Note: the PDK is modified. The flow below ran on IHP SG13G2 with a modified .lib file, in which the cells' delays, pin capacitances and power were randomly rescaled. The results are therefore not those of the original IHP SG13G2. The other PDK files (.lef, .gds, wire RC) are unchanged.

**src/rtl/mem_port_arbiter.sv**
```systemverilog
// mem_port_arbiter
// Shares one single-ported backing memory between the instruction-fetch port
// and the data-memory port. One requester is granted at a time; each access
// runs IDLE -> BUSY -> RESP and ends with a one-cycle registered acknowledge
// on the granted port only.
//
// Optional feature macro: ARB_TIMEOUT_EN
//   defined   : a 16-bit watchdog ends a BUSY phase after TIMEOUT_CYCLES cycles
//               without mem_ready; the ack is then returned with bus_err=1 and
//               zero read data.
//   undefined : no watchdog; BUSY waits for mem_ready indefinitely and
//               bus_err is constant 0.

module mem_port_arbiter #(
  parameter int unsigned ADDR_BITS      = 64,
  parameter int unsigned DATA_BITS      = 64,
  parameter int unsigned INSTR_BITS     = 32,
  parameter int unsigned TIMEOUT_CYCLES = 255
) (
  input  logic                  clk,
  input  logic                  reset,
  input  logic                  if_req,
  input  logic [ADDR_BITS-1:0]  if_addr,
  output logic                  if_ack,
  output logic [INSTR_BITS-1:0] if_rdata,
  input  logic                  dm_req,
  input  logic                  dm_we,
  input  logic [ADDR_BITS-1:0]  dm_addr,
  input  logic [2:0]            dm_funct3,
  input  logic [DATA_BITS-1:0]  dm_wdata,
  output logic                  dm_ack,
  output logic [DATA_BITS-1:0]  dm_rdata,
  output logic                  bus_err,
  output logic                  mem_req,
  output logic                  mem_we,
  output logic [ADDR_BITS-1:0]  mem_addr,
  output logic [2:0]            mem_funct3,
  output logic [DATA_BITS-1:0]  mem_wdata,
  input  logic                  mem_ready,
  input  logic [DATA_BITS-1:0]  mem_rdata
);

  typedef enum logic [1:0] {
    ST_IDLE = 2'd0,
    ST_BUSY = 2'd1,
    ST_RESP = 2'd2
  } state_t;

  // last_grant encoding: 0 = fetch port, 1 = data port
  localparam logic GRANT_IF = 1'b0;
  localparam logic GRANT_DM = 1'b1;

  // Elaboration-time guard on the watchdog range (16-bit counter)
  if (TIMEOUT_CYCLES < 1 || TIMEOUT_CYCLES > 65535) begin : g_bad_timeout
    $error("mem_port_arbiter: TIMEOUT_CYCLES must be in 1..65535");
  end

  state_t                 state_r;
  state_t                 state_next_s;
  logic                   grant_s;
  logic                   grant_dm_s;
  logic                   complete_s;
  logic                   timeout_s;
  logic                   wd_expired_s;
  logic                   last_grant_r;
  logic                   mem_req_r;
  logic                   mem_we_r;
  logic [ADDR_BITS-1:0]   mem_addr_r;
  logic [2:0]             mem_funct3_r;
  logic [DATA_BITS-1:0]   mem_wdata_r;
  logic [DATA_BITS-1:0]   rdata_q_r;
  logic                   if_ack_r;
  logic                   dm_ack_r;
  logic                   bus_err_r;

`ifdef ARB_TIMEOUT_EN
  localparam logic [15:0] WD_LIMIT = 16'(TIMEOUT_CYCLES - 1);
  logic [15:0] wd_cnt_r;

  // Watchdog: cleared on grant, counts each BUSY cycle
  always_ff @(posedge clk) begin
    if (reset) begin
      wd_cnt_r <= 16'd0;
    end else if (grant_s) begin
      wd_cnt_r <= 16'd0;
    end else if (state_r == ST_BUSY) begin
      wd_cnt_r <= wd_cnt_r + 16'd1;
    end else begin
      wd_cnt_r <= wd_cnt_r;
    end
  end

  // Expires in the TIMEOUT_CYCLES-th BUSY cycle (count starts at 0)
  assign wd_expired_s = (state_r == ST_BUSY) && (wd_cnt_r == WD_LIMIT);
`else
  assign wd_expired_s = 1'b0;
`endif

  // Next-state, arbitration and completion decode
  always_comb begin
    state_next_s = state_r;
    grant_s      = 1'b0;
    grant_dm_s   = 1'b0;
    complete_s   = 1'b0;
    timeout_s    = 1'b0;
    case (state_r)
      ST_IDLE: begin
        if (if_req && dm_req) begin
          // Contention: the port that did not win last time goes first
          grant_s    = 1'b1;
          grant_dm_s = (last_grant_r == GRANT_IF);
        end else if (dm_req) begin
          grant_s    = 1'b1;
          grant_dm_s = 1'b1;
        end else if (if_req) begin
          grant_s    = 1'b1;
          grant_dm_s = 1'b0;
        end else begin
          grant_s    = 1'b0;
          grant_dm_s = 1'b0;
        end
        if (grant_s) begin
          state_next_s = ST_BUSY;
        end else begin
          state_next_s = ST_IDLE;
        end
      end
      ST_BUSY: begin
        // A real completion in the limit cycle beats the watchdog
        if (mem_ready) begin
          complete_s   = 1'b1;
          state_next_s = ST_RESP;
        end else if (wd_expired_s) begin
          timeout_s    = 1'b1;
          state_next_s = ST_RESP;
        end else begin
          state_next_s = ST_BUSY;
        end
      end
      ST_RESP: begin
        state_next_s = ST_IDLE;
      end
      default: begin
        state_next_s = ST_IDLE;
      end
    endcase
  end

  // State register
  always_ff @(posedge clk) begin
    if (reset) begin
      state_r <= ST_IDLE;
    end else begin
      state_r <= state_next_s;
    end
  end

  // Command latch and grant history, loaded only at grant
  always_ff @(posedge clk) begin
    if (reset) begin
      last_grant_r <= GRANT_IF;
      mem_we_r     <= 1'b0;
      mem_addr_r   <= {ADDR_BITS{1'b0}};
      mem_funct3_r <= 3'b000;
      mem_wdata_r  <= {DATA_BITS{1'b0}};
    end else if (grant_s) begin
      last_grant_r <= grant_dm_s;
      mem_we_r     <= grant_dm_s & dm_we;
      mem_addr_r   <= grant_dm_s ? dm_addr : if_addr;
      mem_funct3_r <= grant_dm_s ? dm_funct3 : 3'b000;
      mem_wdata_r  <= grant_dm_s ? dm_wdata : {DATA_BITS{1'b0}};
    end
  end

  // Memory request flag: raised on grant, dropped when BUSY ends
  always_ff @(posedge clk) begin
    if (reset) begin
      mem_req_r <= 1'b0;
    end else if (grant_s) begin
      mem_req_r <= 1'b1;
    end else if (complete_s || timeout_s) begin
      mem_req_r <= 1'b0;
    end
  end

  // Read-data capture; a timed-out access returns zero
  always_ff @(posedge clk) begin
    if (reset) begin
      rdata_q_r <= {DATA_BITS{1'b0}};
    end else if (complete_s) begin
      rdata_q_r <= mem_rdata;
    end else if (timeout_s) begin
      rdata_q_r <= {DATA_BITS{1'b0}};
    end
  end

  // Registered ack/error pulses, high for the single RESP cycle
  always_ff @(posedge clk) begin
    if (reset) begin
      if_ack_r  <= 1'b0;
      dm_ack_r  <= 1'b0;
      bus_err_r <= 1'b0;
    end else begin
      if_ack_r  <= (complete_s || timeout_s) && (last_grant_r == GRANT_IF);
      dm_ack_r  <= (complete_s || timeout_s) && (last_grant_r == GRANT_DM);
      bus_err_r <= timeout_s;
    end
  end

  assign if_ack     = if_ack_r;
  assign dm_ack     = dm_ack_r;
  assign if_rdata   = rdata_q_r[INSTR_BITS-1:0];
  assign dm_rdata   = rdata_q_r;
  assign bus_err    = bus_err_r;
  assign mem_req    = mem_req_r;
  assign mem_we     = mem_we_r;
  assign mem_addr   = mem_addr_r;
  assign mem_funct3 = mem_funct3_r;
  assign mem_wdata  = mem_wdata_r;

endmodule

```
**config.mk**
```make
export PLATFORM = ihp-sg13g2
export DESIGN_NAME = mem_port_arbiter
export DESIGN_NICKNAME = d
export VERILOG_FILES = /design/src/rtl/mem_port_arbiter.sv
export SDC_FILE = /design/constraint.sdc
export NUM_CORES = 1
export LEC_CHECK = 0
export BUFFER_PORTS_ARGS = -buffer_cell sg13g2_buf_2
export CORE_UTILIZATION = 45
export DETAILED_ROUTE_END_ITERATION = 7
export GPL_ROUTABILITY_DRIVEN = 0
export LIB_FILES = /design/modified/sg13g2_stdcell_typ_1p20V_25C.lib
export PLACE_DENSITY_LB_ADDON = 0.05
export SYNTH_ARGS = -nofsm -noshare
export SYNTH_HDL_FRONTEND = slang
export SYNTH_SLANG_ARGS = --single-unit
```
**constraint.sdc**
```tcl
create_clock -name clk -period 1.3 [get_ports clk]
set_input_delay 0.13 -clock clk [delete_from_list [all_inputs] [get_ports clk]]
set_output_delay 0.13 -clock clk [all_outputs]
set_load 0.02 [all_outputs]
```
**ihp-sg13g2_excerpts/config.mk**
```make
# Some lines of ihp-sg13g2/config.mk
# The design's config.mk overrides what is set with ?=.
export DONT_USE_CELLS += \
sg13g2_lgcp_1 \
sg13g2_sighold \
sg13g2_slgcp_1 \
sg13g2_dfrbp_2
export IO_PLACER_V ?= Metal2
export IO_PLACER_H ?= Metal3
export CORE_MARGIN ?= 17.5
export PLACE_DENSITY ?= 0.65
export MIN_ROUTING_LAYER    ?= Metal2
export MAX_ROUTING_LAYER    ?= Metal5
```
**ihp-sg13g2_excerpts/tech.lef**
```lef
# Some lines of ihp-sg13g2/lef/sg13g2_tech.lef
LAYER Metal2
  TYPE ROUTING ;
  DIRECTION VERTICAL ;
  PITCH 0.48 ;
  WIDTH 0.20 ;
END Metal2
LAYER Metal3
  TYPE ROUTING ;
  DIRECTION HORIZONTAL ;
  PITCH 0.42 ;
  WIDTH 0.20 ;
END Metal3
LAYER Metal4
  TYPE ROUTING ;
  DIRECTION VERTICAL ;
  PITCH 0.48 ;
  WIDTH 0.20 ;
END Metal4
LAYER Metal5
  TYPE ROUTING ;
  DIRECTION HORIZONTAL ;
  PITCH 0.42 ;
  WIDTH 0.20 ;
END Metal5
# Some lines of ihp-sg13g2/lef/sg13g2_stdcell.lef
SITE CoreSite
  CLASS CORE ;
  SIZE 0.48 BY 3.78 ;
END CoreSite
```
**ihp-sg13g2_excerpts/setRC.tcl**
```tcl
# Some lines of ihp-sg13g2/setRC.tcl
# Resistance in kohm and capacitance in pF, per um of wire. Final timing uses extracted values instead.
set_layer_rc -layer Metal2 -resistance 2.53519E-03 -capacitance 1.69121E-04
set_layer_rc -layer Metal3 -resistance 1.54329E-03 -capacitance 1.82832E-04
set_layer_rc -layer Metal4 -resistance 6.31424E-04 -capacitance 1.66454E-04
set_layer_rc -layer Metal5 -resistance 6.84051E-04 -capacitance 8.57431E-05
set_wire_rc -signal -resistance 2.07259E-03 -capacitance 1.73072E-04
set_wire_rc -clock -resistance 2.48603E-03 -capacitance 1.44812E-04
```
**ihp-sg13g2_excerpts/modified/cells.lib**
```liberty
/* modified .lib: these are not the original PDK's values */
/* Excerpt of the modified library that the flow read. Cells: for some kinds of gate, the type with
   the most total area after synthesis. It also covers part of the worst setup path after layout.
   Delay tables are given for some arcs of that path, cut to the rows and columns near its slews and
   loads. Of an arc's conditions, only those that set its delay on the path are kept. The other
   tables are samples, cut to their first index points. Other cells, attributes and tables are
   omitted. */
/* /design/modified/sg13g2_stdcell_typ_1p20V_25C.lib (modified) */
library (sg13g2_stdcell_typ_1p20V_25C) {
  delay_model : table_lookup;
  capacitive_load_unit (1,pf);
  leakage_power_unit : "1pW";
  time_unit : "1ns";
  voltage_unit : "1V";
  nom_voltage : 1.2;
  power_lut_template (POWER_7x7ds1) {
    variable_1 : input_transition_time;
    variable_2 : total_output_net_capacitance;
  }
  lu_table_template (TIMING_DELAY_7x7ds1) {
    variable_1 : input_net_transition;
    variable_2 : total_output_net_capacitance;
  }
  power_lut_template (passive_POWER_7x1ds1) {
    variable_1 : input_transition_time;
  }
  cell (sg13g2_a221oi_1) {
    area : 14.5152;
    cell_leakage_power : 142.07;
    pin (Y) {
      direction : "output";
      function : "!((A1*A2)+(B1*B2)+C1)";
      max_capacitance : 0.3;
      timing () {
        related_pin : "A1";
        timing_sense : negative_unate;
        timing_type : combinational;
        cell_rise (TIMING_DELAY_7x7ds1) {
          index_1 ("0.0186, 0.0966, 0.174");
          index_2 ("0.001, 0.0234");
          values ( \
            "0.14737, 0.424143", \
            "0.186489, 0.466164", \
            "0.213639, 0.497839" \
          );
        }
      }
      internal_power () {
        related_pin : "C1";
        rise_power (POWER_7x7ds1) {
          index_1 ("0.0186, 0.0966, 0.174");
          index_2 ("0.001, 0.0234");
          values ( \
            "0.00299732, 0.00324862", \
            "0.00288208, 0.00305642", \
            "0.00299033, 0.0030604" \
          );
        }
      }
    }
    pin (A1) {
      direction : "input";
      capacitance : 0.00275889;
    }
    pin (A2) {
      direction : "input";
      capacitance : 0.0027923;
    }
    pin (B1) {
      direction : "input";
      capacitance : 0.00271981;
    }
    pin (B2) {
      direction : "input";
      capacitance : 0.00280915;
    }
    pin (C1) {
      direction : "input";
      capacitance : 0.00265599;
    }
  }
  cell (sg13g2_and2_1) {
    area : 9.072;
    cell_leakage_power : 121.097;
    pin (X) {
      direction : "output";
      function : "(A*B)";
      max_capacitance : 0.3;
      timing () {
        related_pin : "A";
        timing_sense : positive_unate;
        timing_type : combinational;
        cell_rise (TIMING_DELAY_7x7ds1) {
          index_1 ("0.0186, 0.0966, 0.174");
          index_2 ("0.001, 0.0234");
          values ( \
            "0.123313, 0.251253", \
            "0.183186, 0.312936", \
            "0.222476, 0.353763" \
          );
        }
      }
    }
    pin (A) {
      direction : "input";
      capacitance : 0.00282224;
    }
    pin (B) {
      direction : "input";
      capacitance : 0.00281509;
    }
  }
  cell (sg13g2_buf_16) {
    area : 45.36;
    pin (X) {
      direction : "output";
      function : "A";
      max_capacitance : 4.8;
      timing () {
        related_pin : "A";
        timing_sense : positive_unate;
        timing_type : combinational;
        cell_fall (TIMING_DELAY_7x7ds1) {
          index_1 ("0.0186, 0.0966, 0.174");
          index_2 ("0.001, 0.3744");
          values ( \
            "0.096578, 0.198227", \
            "0.15324, 0.256869", \
            "0.190861, 0.297614" \
          );
        }
      }
    }
    pin (A) {
      direction : "input";
      capacitance : 0.0180729;
    }
  }
  cell (sg13g2_buf_8) {
    area : 23.5872;
    cell_leakage_power : 561.079;
    pin (X) {
      direction : "output";
      function : "A";
      max_capacitance : 2.4;
    }
    pin (A) {
      direction : "input";
      capacitance : 0.00907973;
    }
  }
  cell (sg13g2_dfrbpq_1) {
    area : 48.9888;
    cell_leakage_power : 382.887;
    pin (Q) {
      direction : "output";
      function : "IQ";
      max_capacitance : 0.3;
    }
    pin (CLK) {
      direction : "input";
      capacitance : 0.00310204;
      internal_power () {
        rise_power (passive_POWER_7x1ds1) {
          index_1 ("0.0186, 0.0966, 0.174");
          values ( \
            "0.00894791, 0.00863501, 0.00865639" \
          );
        }
      }
    }
    pin (D) {
      direction : "input";
      capacitance : 0.00158997;
    }
    pin (RESET_B) {
      direction : "input";
      capacitance : 0.00569706;
    }
    ff (IQ,IQN) {
      clear : "RESET_B'";
      clocked_on : "CLK";
      next_state : "D";
    }
  }
  cell (sg13g2_dfrbpq_2) {
    area : 50.8032;
    pin (Q) {
      direction : "output";
      function : "IQ";
      max_capacitance : 0.6;
      timing () {
        related_pin : "CLK";
        timing_sense : non_unate;
        timing_type : rising_edge;
        cell_rise (TIMING_DELAY_7x7ds1) {
          index_1 ("0.0186, 0.0966");
          index_2 ("0.001, 0.0468");
          values ( \
            "0.209349, 0.299056", \
            "0.256285, 0.345981" \
          );
        }
      }
    }
    pin (CLK) {
      direction : "input";
      capacitance : 0.00311255;
    }
    pin (D) {
      direction : "input";
      capacitance : 0.00159407;
    }
    pin (RESET_B) {
      direction : "input";
      capacitance : 0.00574641;
    }
    ff (IQ,IQN) {
      clear : "RESET_B'";
      clocked_on : "CLK";
      next_state : "D";
    }
  }
  cell (sg13g2_inv_1) {
    area : 5.4432;
    cell_leakage_power : 45.3623;
    pin (Y) {
      direction : "output";
      function : "!(A)";
      max_capacitance : 0.3;
      timing () {
        related_pin : "A";
        timing_sense : negative_unate;
        timing_type : combinational;
        cell_rise (TIMING_DELAY_7x7ds1) {
          index_1 ("0.0186, 0.0966");
          index_2 ("0.001, 0.0234, 0.039");
          values ( \
            "0.0374278, 0.154512, 0.233209", \
            "0.0724968, 0.23183, 0.313662" \
          );
        }
      }
    }
    pin (A) {
      direction : "input";
      capacitance : 0.00237998;
    }
  }
  cell (sg13g2_mux2_1) {
    area : 18.144;
    cell_leakage_power : 123.169;
    pin (X) {
      direction : "output";
      function : "(!S*A0)+(S*A1)";
      max_capacitance : 0.3;
      timing () {
        related_pin : "S";
        timing_sense : negative_unate;
        timing_type : combinational;
        when : "(A0 * !A1)";
        cell_rise (TIMING_DELAY_7x7ds1) {
          index_1 ("0.0186, 0.0966, 0.174");
          index_2 ("0.001, 0.0234");
          values ( \
            "0.140986, 0.225461", \
            "0.181613, 0.266215", \
            "0.206879, 0.291449" \
          );
        }
      }
      internal_power () {
        related_pin : "S";
        rise_power (POWER_7x7ds1) {
          index_1 ("0.0186, 0.0966, 0.174");
          index_2 ("0.001, 0.0234");
          values ( \
            "0.0105291, 0.0109705", \
            "0.0104231, 0.0108422", \
            "0.0103869, 0.0107239" \
          );
        }
      }
    }
    pin (A0) {
      direction : "input";
      capacitance : 0.00261372;
    }
    pin (A1) {
      direction : "input";
      capacitance : 0.00271153;
    }
    pin (S) {
      direction : "input";
      capacitance : 0.00474729;
    }
  }
  cell (sg13g2_nand3b_1) {
    area : 12.7008;
    pin (Y) {
      direction : "output";
      function : "!(!A_N*B*C)";
      max_capacitance : 0.3;
      timing () {
        related_pin : "C";
        timing_sense : negative_unate;
        timing_type : combinational;
        cell_fall (TIMING_DELAY_7x7ds1) {
          index_1 ("0.0186, 0.0966");
          index_2 ("0.001, 0.0234, 0.039");
          values ( \
            "0.0909544, 0.29643, 0.437184", \
            "0.128685, 0.342696, 0.484206" \
          );
        }
      }
    }
    pin (A_N) {
      direction : "input";
      capacitance : 0.00237814;
    }
    pin (B) {
      direction : "input";
      capacitance : 0.00318121;
    }
    pin (C) {
      direction : "input";
      capacitance : 0.00319913;
    }
  }
  cell (sg13g2_nand4_1) {
    area : 10.8864;
    cell_leakage_power : 54.0274;
    pin (Y) {
      direction : "output";
      function : "!(A*B*C*D)";
      max_capacitance : 0.3;
    }
    pin (A) {
      direction : "input";
      capacitance : 0.003072;
    }
    pin (B) {
      direction : "input";
      capacitance : 0.00322106;
    }
    pin (C) {
      direction : "input";
      capacitance : 0.0032411;
    }
    pin (D) {
      direction : "input";
      capacitance : 0.00320929;
    }
  }
  cell (sg13g2_nor2b_1) {
    area : 9.072;
    pin (Y) {
      direction : "output";
      function : "!(A+!B_N)";
      max_capacitance : 0.3;
      timing () {
        related_pin : "B_N";
        timing_sense : positive_unate;
        timing_type : combinational;
        cell_rise (TIMING_DELAY_7x7ds1) {
          index_1 ("0.0186, 0.0966");
          index_2 ("0.001, 0.0234, 0.039");
          values ( \
            "0.119338, 0.33731, 0.48637", \
            "0.175012, 0.393395, 0.542913" \
          );
        }
      }
    }
    pin (A) {
      direction : "input";
      capacitance : 0.00271884;
    }
    pin (B_N) {
      direction : "input";
      capacitance : 0.00210731;
    }
  }
  cell (sg13g2_nor4_1) {
    area : 10.8864;
    cell_leakage_power : 59.8571;
    pin (Y) {
      direction : "output";
      function : "!(A+B+C+D)";
      max_capacitance : 0.3;
    }
    pin (A) {
      direction : "input";
      capacitance : 0.00277768;
    }
    pin (B) {
      direction : "input";
      capacitance : 0.00279279;
    }
    pin (C) {
      direction : "input";
      capacitance : 0.00276427;
    }
    pin (D) {
      direction : "input";
      capacitance : 0.00263431;
    }
  }
  cell (sg13g2_o21ai_1) {
    area : 9.072;
    cell_leakage_power : 63.32;
    pin (Y) {
      direction : "output";
      function : "!((A1+A2)*B1)";
      max_capacitance : 0.3;
      timing () {
        related_pin : "A1";
        timing_sense : negative_unate;
        timing_type : combinational;
        cell_rise (TIMING_DELAY_7x7ds1) {
          index_1 ("0.0186, 0.0966, 0.174");
          index_2 ("0.001, 0.0234, 0.039");
          values ( \
            "0.0808782, 0.270589, 0.400491", \
            "0.115371, 0.309799, 0.440043", \
            "0.1378, 0.343356, 0.474077" \
          );
        }
      }
    }
    pin (A1) {
      direction : "input";
      capacitance : 0.00313554;
    }
    pin (A2) {
      direction : "input";
      capacitance : 0.00310676;
    }
    pin (B1) {
      direction : "input";
      capacitance : 0.00298496;
    }
  }
  cell (sg13g2_or2_1) {
    area : 9.072;
    cell_leakage_power : 62.0433;
    pin (X) {
      direction : "output";
      function : "(A+B)";
      max_capacitance : 0.3;
      timing () {
        related_pin : "A";
        timing_sense : positive_unate;
        timing_type : combinational;
        cell_rise (TIMING_DELAY_7x7ds1) {
          index_1 ("0.0186, 0.0966");
          index_2 ("0.001, 0.0234");
          values ( \
            "0.0738404, 0.160267", \
            "0.122525, 0.209637" \
          );
        }
      }
    }
    pin (A) {
      direction : "input";
      capacitance : 0.00283906;
    }
    pin (B) {
      direction : "input";
      capacitance : 0.00264169;
    }
  }
  cell (sg13g2_tiehi) {
    area : 7.2576;
    cell_leakage_power : 60.9694;
    pin (L_HI) {
      direction : "output";
      function : "1";
    }
  }
}
```
The following results are with the modified .lib, not the original.
The excerpt's cells in the synthesized netlist
- instances and area (cell type ; count ; area (um^2)):
    dfrbpq_1 ; 202 ; 9895.7
    a221oi_1 ; 90 ; 1306.4
    mux2_1 ; 64 ; 1161.2
    o21ai_1 ; 114 ; 1034.2
    nand4_1 ; 68 ; 740.3
    nor4_1 ; 56 ; 609.6
    nor2b_1 ; 64 ; 580.6
    buf_8 ; 24 ; 566.1
    and2_1 ; 47 ; 426.4
    inv_1 ; 47 ; 255.8
    or2_1 ; 2 ; 18.1
    nand3b_1 ; 1 ; 12.7
    tiehi ; 1 ; 7.3
    types not in the excerpt (15) ; 240 ; 2166.4
    all cells ; 1020 ; 18780.8

Worst setup path after layout, arc by arc
Extracted parasitics: loads include the wires, and delays are computed at the effective capacitance, not at the whole load.
- kind: flip-flop to flip-flop
- launch clock arrival: 0.5291 ns
- arc by arc (cell type ; pins ; edges ; input wire delay (ns) ; slew at the input (ns) ; load capacitance (pF) ; arc delay (ns)):
    dfrbpq_2 ; CLK -> Q ; rise -> rise ; 0.0000 ; 0.0470 ; 0.0191 ; 0.2618
    buf_8 ; A -> X ; rise -> rise ; 0.0001 ; 0.0639 ; 0.0114 ; 0.1254
    nand3b_1 ; C -> Y ; rise -> fall ; 0.0001 ; 0.0328 ; 0.0126 ; 0.2048
    buf_8 ; A -> X ; fall -> fall ; 0.0001 ; 0.1914 ; 0.0586 ; 0.2295
    buf_16 ; A -> X ; fall -> fall ; 0.0016 ; 0.0642 ; 0.0692 ; 0.1480
    buf_16 ; A -> X ; fall -> fall ; 0.0014 ; 0.0449 ; 0.0466 ; 0.1280
    mux2_1 ; S -> X ; fall -> rise ; 0.0010 ; 0.0384 ; 0.0049 ; 0.1660
    nor2b_1 ; B_N -> Y ; rise -> rise ; 0.0001 ; 0.0503 ; 0.0097 ; 0.2268
- arrival time: 2.0239 ns
- data required time: 1.5957 ns
- slack: -0.4283 ns

The following results are with the modified .lib, not the original.
==> impl_metrics.env <==
export IMPL_status="finished, violations left"
export IMPL_violations="setup timing"
export IMPL_track_usage=0.146
export IMPL_grt_overflow_total=0
export IMPL_clock_latency_ns=0.53
export IMPL_synth_seq_cells=202
export IMPL_die_area_um2=57300
export IMPL_cp_required_ns=1.60
export IMPL_start_util=0.460
export IMPL_ys_flop_type="dfrbpq_1"
export IMPL_hold_violations=0
export IMPL_final_fill_count=1374
export IMPL_crit_slowest_cell="dfrbpq_2"
export IMPL_rsz0062_at_grt="true"
export IMPL_clk_pin_slew_ns=0.05
export IMPL_drc=0
export IMPL_fin_setup_tns_ns=-47.86
export IMPL_cts_htree_levels=2
export IMPL_ys_warnings_count=1
export IMPL_cp_startpoint="state_r[0]"
export IMPL_n_antenna_cell=0
export IMPL_avgSynthCellArea_um2=18.4
export IMPL_regToRegStartpoint="state_r[0]"
export IMPL_synth_area_leader_cell="dfrbpq_1"
export IMPL_fin_crit_ns=1.73
export IMPL_synth_area_um2=18800
export IMPL_cts_tree="built"
export IMPL_power_uw=17100
export IMPL_grt_pass1_wl_um=96300
export IMPL_numCtsBuffers=31
export IMPL_powerDensity_nw_per_um2=509
export IMPL_hold_depth=3
export IMPL_grt_start_max_net_pins=9
export IMPL_core_um2=40900
export IMPL_tightest_slew_ns=0.423
export IMPL_clock_sinks=202
export IMPL_r2r_slack_ns=-0.43
export IMPL_wl_um=67200
export IMPL_area_delta_synth_final_pct=79.3
export IMPL_hold_class="input port to register"
export IMPL_port_buffers=495
export IMPL_swShare=0.233
export IMPL_leakage_uw=0.739
export IMPL_final_nets=2321
export IMPL_io_pins=497
export IMPL_cp_max_fo=7
export IMPL_rows=53
export IMPL_fin_area_um2=33700
export IMPL_drv_fanout=0
export IMPL_clock_root_buffer="buf_8"
export IMPL_max_stage_delay_ns=0.26
export IMPL_worstRegToRegCells=7
export IMPL_combPwrFrac=0.243
export IMPL_synth_cell_type_count=28
export IMPL_drt_iter0_drc=992
export IMPL_grt_pass1_vias=12279
export IMPL_critical_path_class="register to register"
export IMPL_drive_gt1_frac=0.397
export IMPL_power_switching_uw=3990
export IMPL_min_from="if_addr[49]"
export IMPL_place_area_um2=26000
export IMPL_ir_worst_vdd_mv=10.6
export IMPL_fin_crit_sh=1.33
export IMPL_clockBufferDepth=3
export IMPL_start_kind="register"
export IMPL_via_count=11873
export IMPL_antenna_left=0
export IMPL_power_frac_seq=0.434
export IMPL_end_kind="register"
export IMPL_seq_area_frac_synth=0.527
export IMPL_firstDrtPassIters=5
export IMPL_via_per_inst=5.77
export IMPL_slew_violations=0
export IMPL_post_drt_wl_per_cell_um=32.7
export IMPL_fmax_mhz=579
export IMPL_worst_slack_ns=-0.428
export IMPL_cp_cell_sequence="buf_8 > nand3b_1 > buf_8 > buf_16 > buf_16 > mux2_1 > nor2b_1"
export IMPL_dp_hpwl_um=46400
export IMPL_dieHeight_um=239
export IMPL_fin_skew_ns=0.0253
export IMPL_antenna_found_initial=0
export IMPL_nWellTaps=0
export IMPL_reg2reg_to="dm_rdata[40]"
export IMPL_p_int_uw=13200
export IMPL_synthTopCellsByArea="dfrbpq_1 53%, a221oi_1 7.0%, mux2_1 6.2%"
export IMPL_clkPwrFrac=0.323
export IMPL_relSlewSlack=0.831
export IMPL_crit_arrival_ns=2.02
export IMPL_min_to="mem_addr[49]"
export IMPL_die_w_um=239
export IMPL_syn_inst=1020
export IMPL_multi_input_area_um2=7560
export IMPL_synth_top_area_share=0.527
export IMPL_setup_violations=202
export IMPL_ff_latch_area_um2=9900
export IMPL_drv_cap=0
-- synth_stat cells, types with 2 or more instances --
cell type / number
o21ai_1: 114
buf_8: 24
buf_1: 61
and2_1: 47
mux2_1: 64
nand4_1: 68
buf_2: 61
buf_4: 15
inv_1: 47
nor2b_1: 64
a21oi_1: 89
or2_1: 2
nor3_1: 2
nor2_2: 2
a221oi_1: 90
dfrbpq_1: 202
nor4_1: 56
nand2_1: 2
-- sequential cells by signal, summed over array words and instances, names as in the netlist --
| signal | count |
|---|---|
| dm_rdata | 64 |
| mem_addr | 64 |
| mem_wdata | 64 |
| mem_funct3 | 3 |
| state_r | 2 |
| dm_ack | 1 |
| if_ack | 1 |
| last_grant_r | 1 |
| mem_req | 1 |
| mem_we | 1 |
-- metrics by stage --
step	utilization	hold WS, ns	setup slack, ns	std cells
finish	0.824	0.0217	-0.428	2057
global placement	0.635	0.368	-0.415	1803
global route	0.824	-0.00505	-0.525	2057
detailed placement	0.635	0.380	-0.526	1806
CTS	0.803	0.00146	-0.324	2044
floorplan	-	0.292	-0.000702	1221
-- repair_timing --
action                                  in CTS  in global routing
endpoints found under the setup margin     201                202
hold endpoints to repair                   179                  3
pin swaps                                  212                 98
resized for setup                          201                103
hold buffers                               179                  3
setup buffers                               26                 19
-- placed cells by master (no fill, tap or decap), types with 45 or more instances in the layout --
cell	n
buf_2	544
tiehi	202
dfrbpq_1	199
dlygate4sd3_1	182
o21ai_1	114
buf_1	97
a221oi_1	90
buf_16	87
a21oi_1	74
buf_8	72
nand4_1	68
mux2_1	64
nor4_2	53
inv_1	47
and2_1	47
nor2b_1	45
-- power groups by stage --
stage / clock (uW) / combinational [uW] / sequential (uW)
after global routing: 5790 / 4400 / 7470
after CTS: 5540 / 3850 / 7420
final: 5540 / 4170 / 7440
after global placement: 0 / 2640 / 7510
after floorplan: 0 / 1230 / 7720
after detailed placement: 0 / 2670 / 7520
-- cell type report --
class / count / area share
clock inverters: 1 / 0.000539
flip-flops and latches: 202 / 0.294
inverters: 48 / 0.00792
tie cells: 203 / 0.0437
repair buffers: 963 / 0.388
clock buffers: 33 / 0.0412
multi-input cells: 607 / 0.224
-- critical path, delay by kind of cell, from the launching register on --
family	cells	cell delay, ns
flops	1	0.26
mux	1	0.17
buf+inv	4	0.64
simple gates	2	0.43
-- routing by layer --
metal / wire length (um) / global-route usage
Metal5: 44 / 0
Metal4: 3360 / 0.00975
Metal2: 36700 / 0.383
Metal3: 27100 / 0.212
-- logic make-up after synthesis --
kind of cell,synth area share
AOI/OAI and AO/OA,0.168
and+or+nand+nor,0.133
buffers and inverters,0.109
DFF,0.527
muxes,0.0618
other,0.000773
-- worst max-delay path by stage --
| stage | slack, ns | cells after the start | end |
|---|---|---|---|
| floorplan | -0.0007 | 6 | dm_rdata[36] |
| global placement | -0.42 | 5 | mem_addr[13] |
| detailed placement | -0.53 | 7 | mem_addr[15] |
| CTS | -0.32 | 7 | dm_rdata[17] |
| global route | -0.52 | 7 | dm_rdata[40] |
| finish | -0.43 | 7 | dm_rdata[40] |
Power figures use the tool's default switching activity.
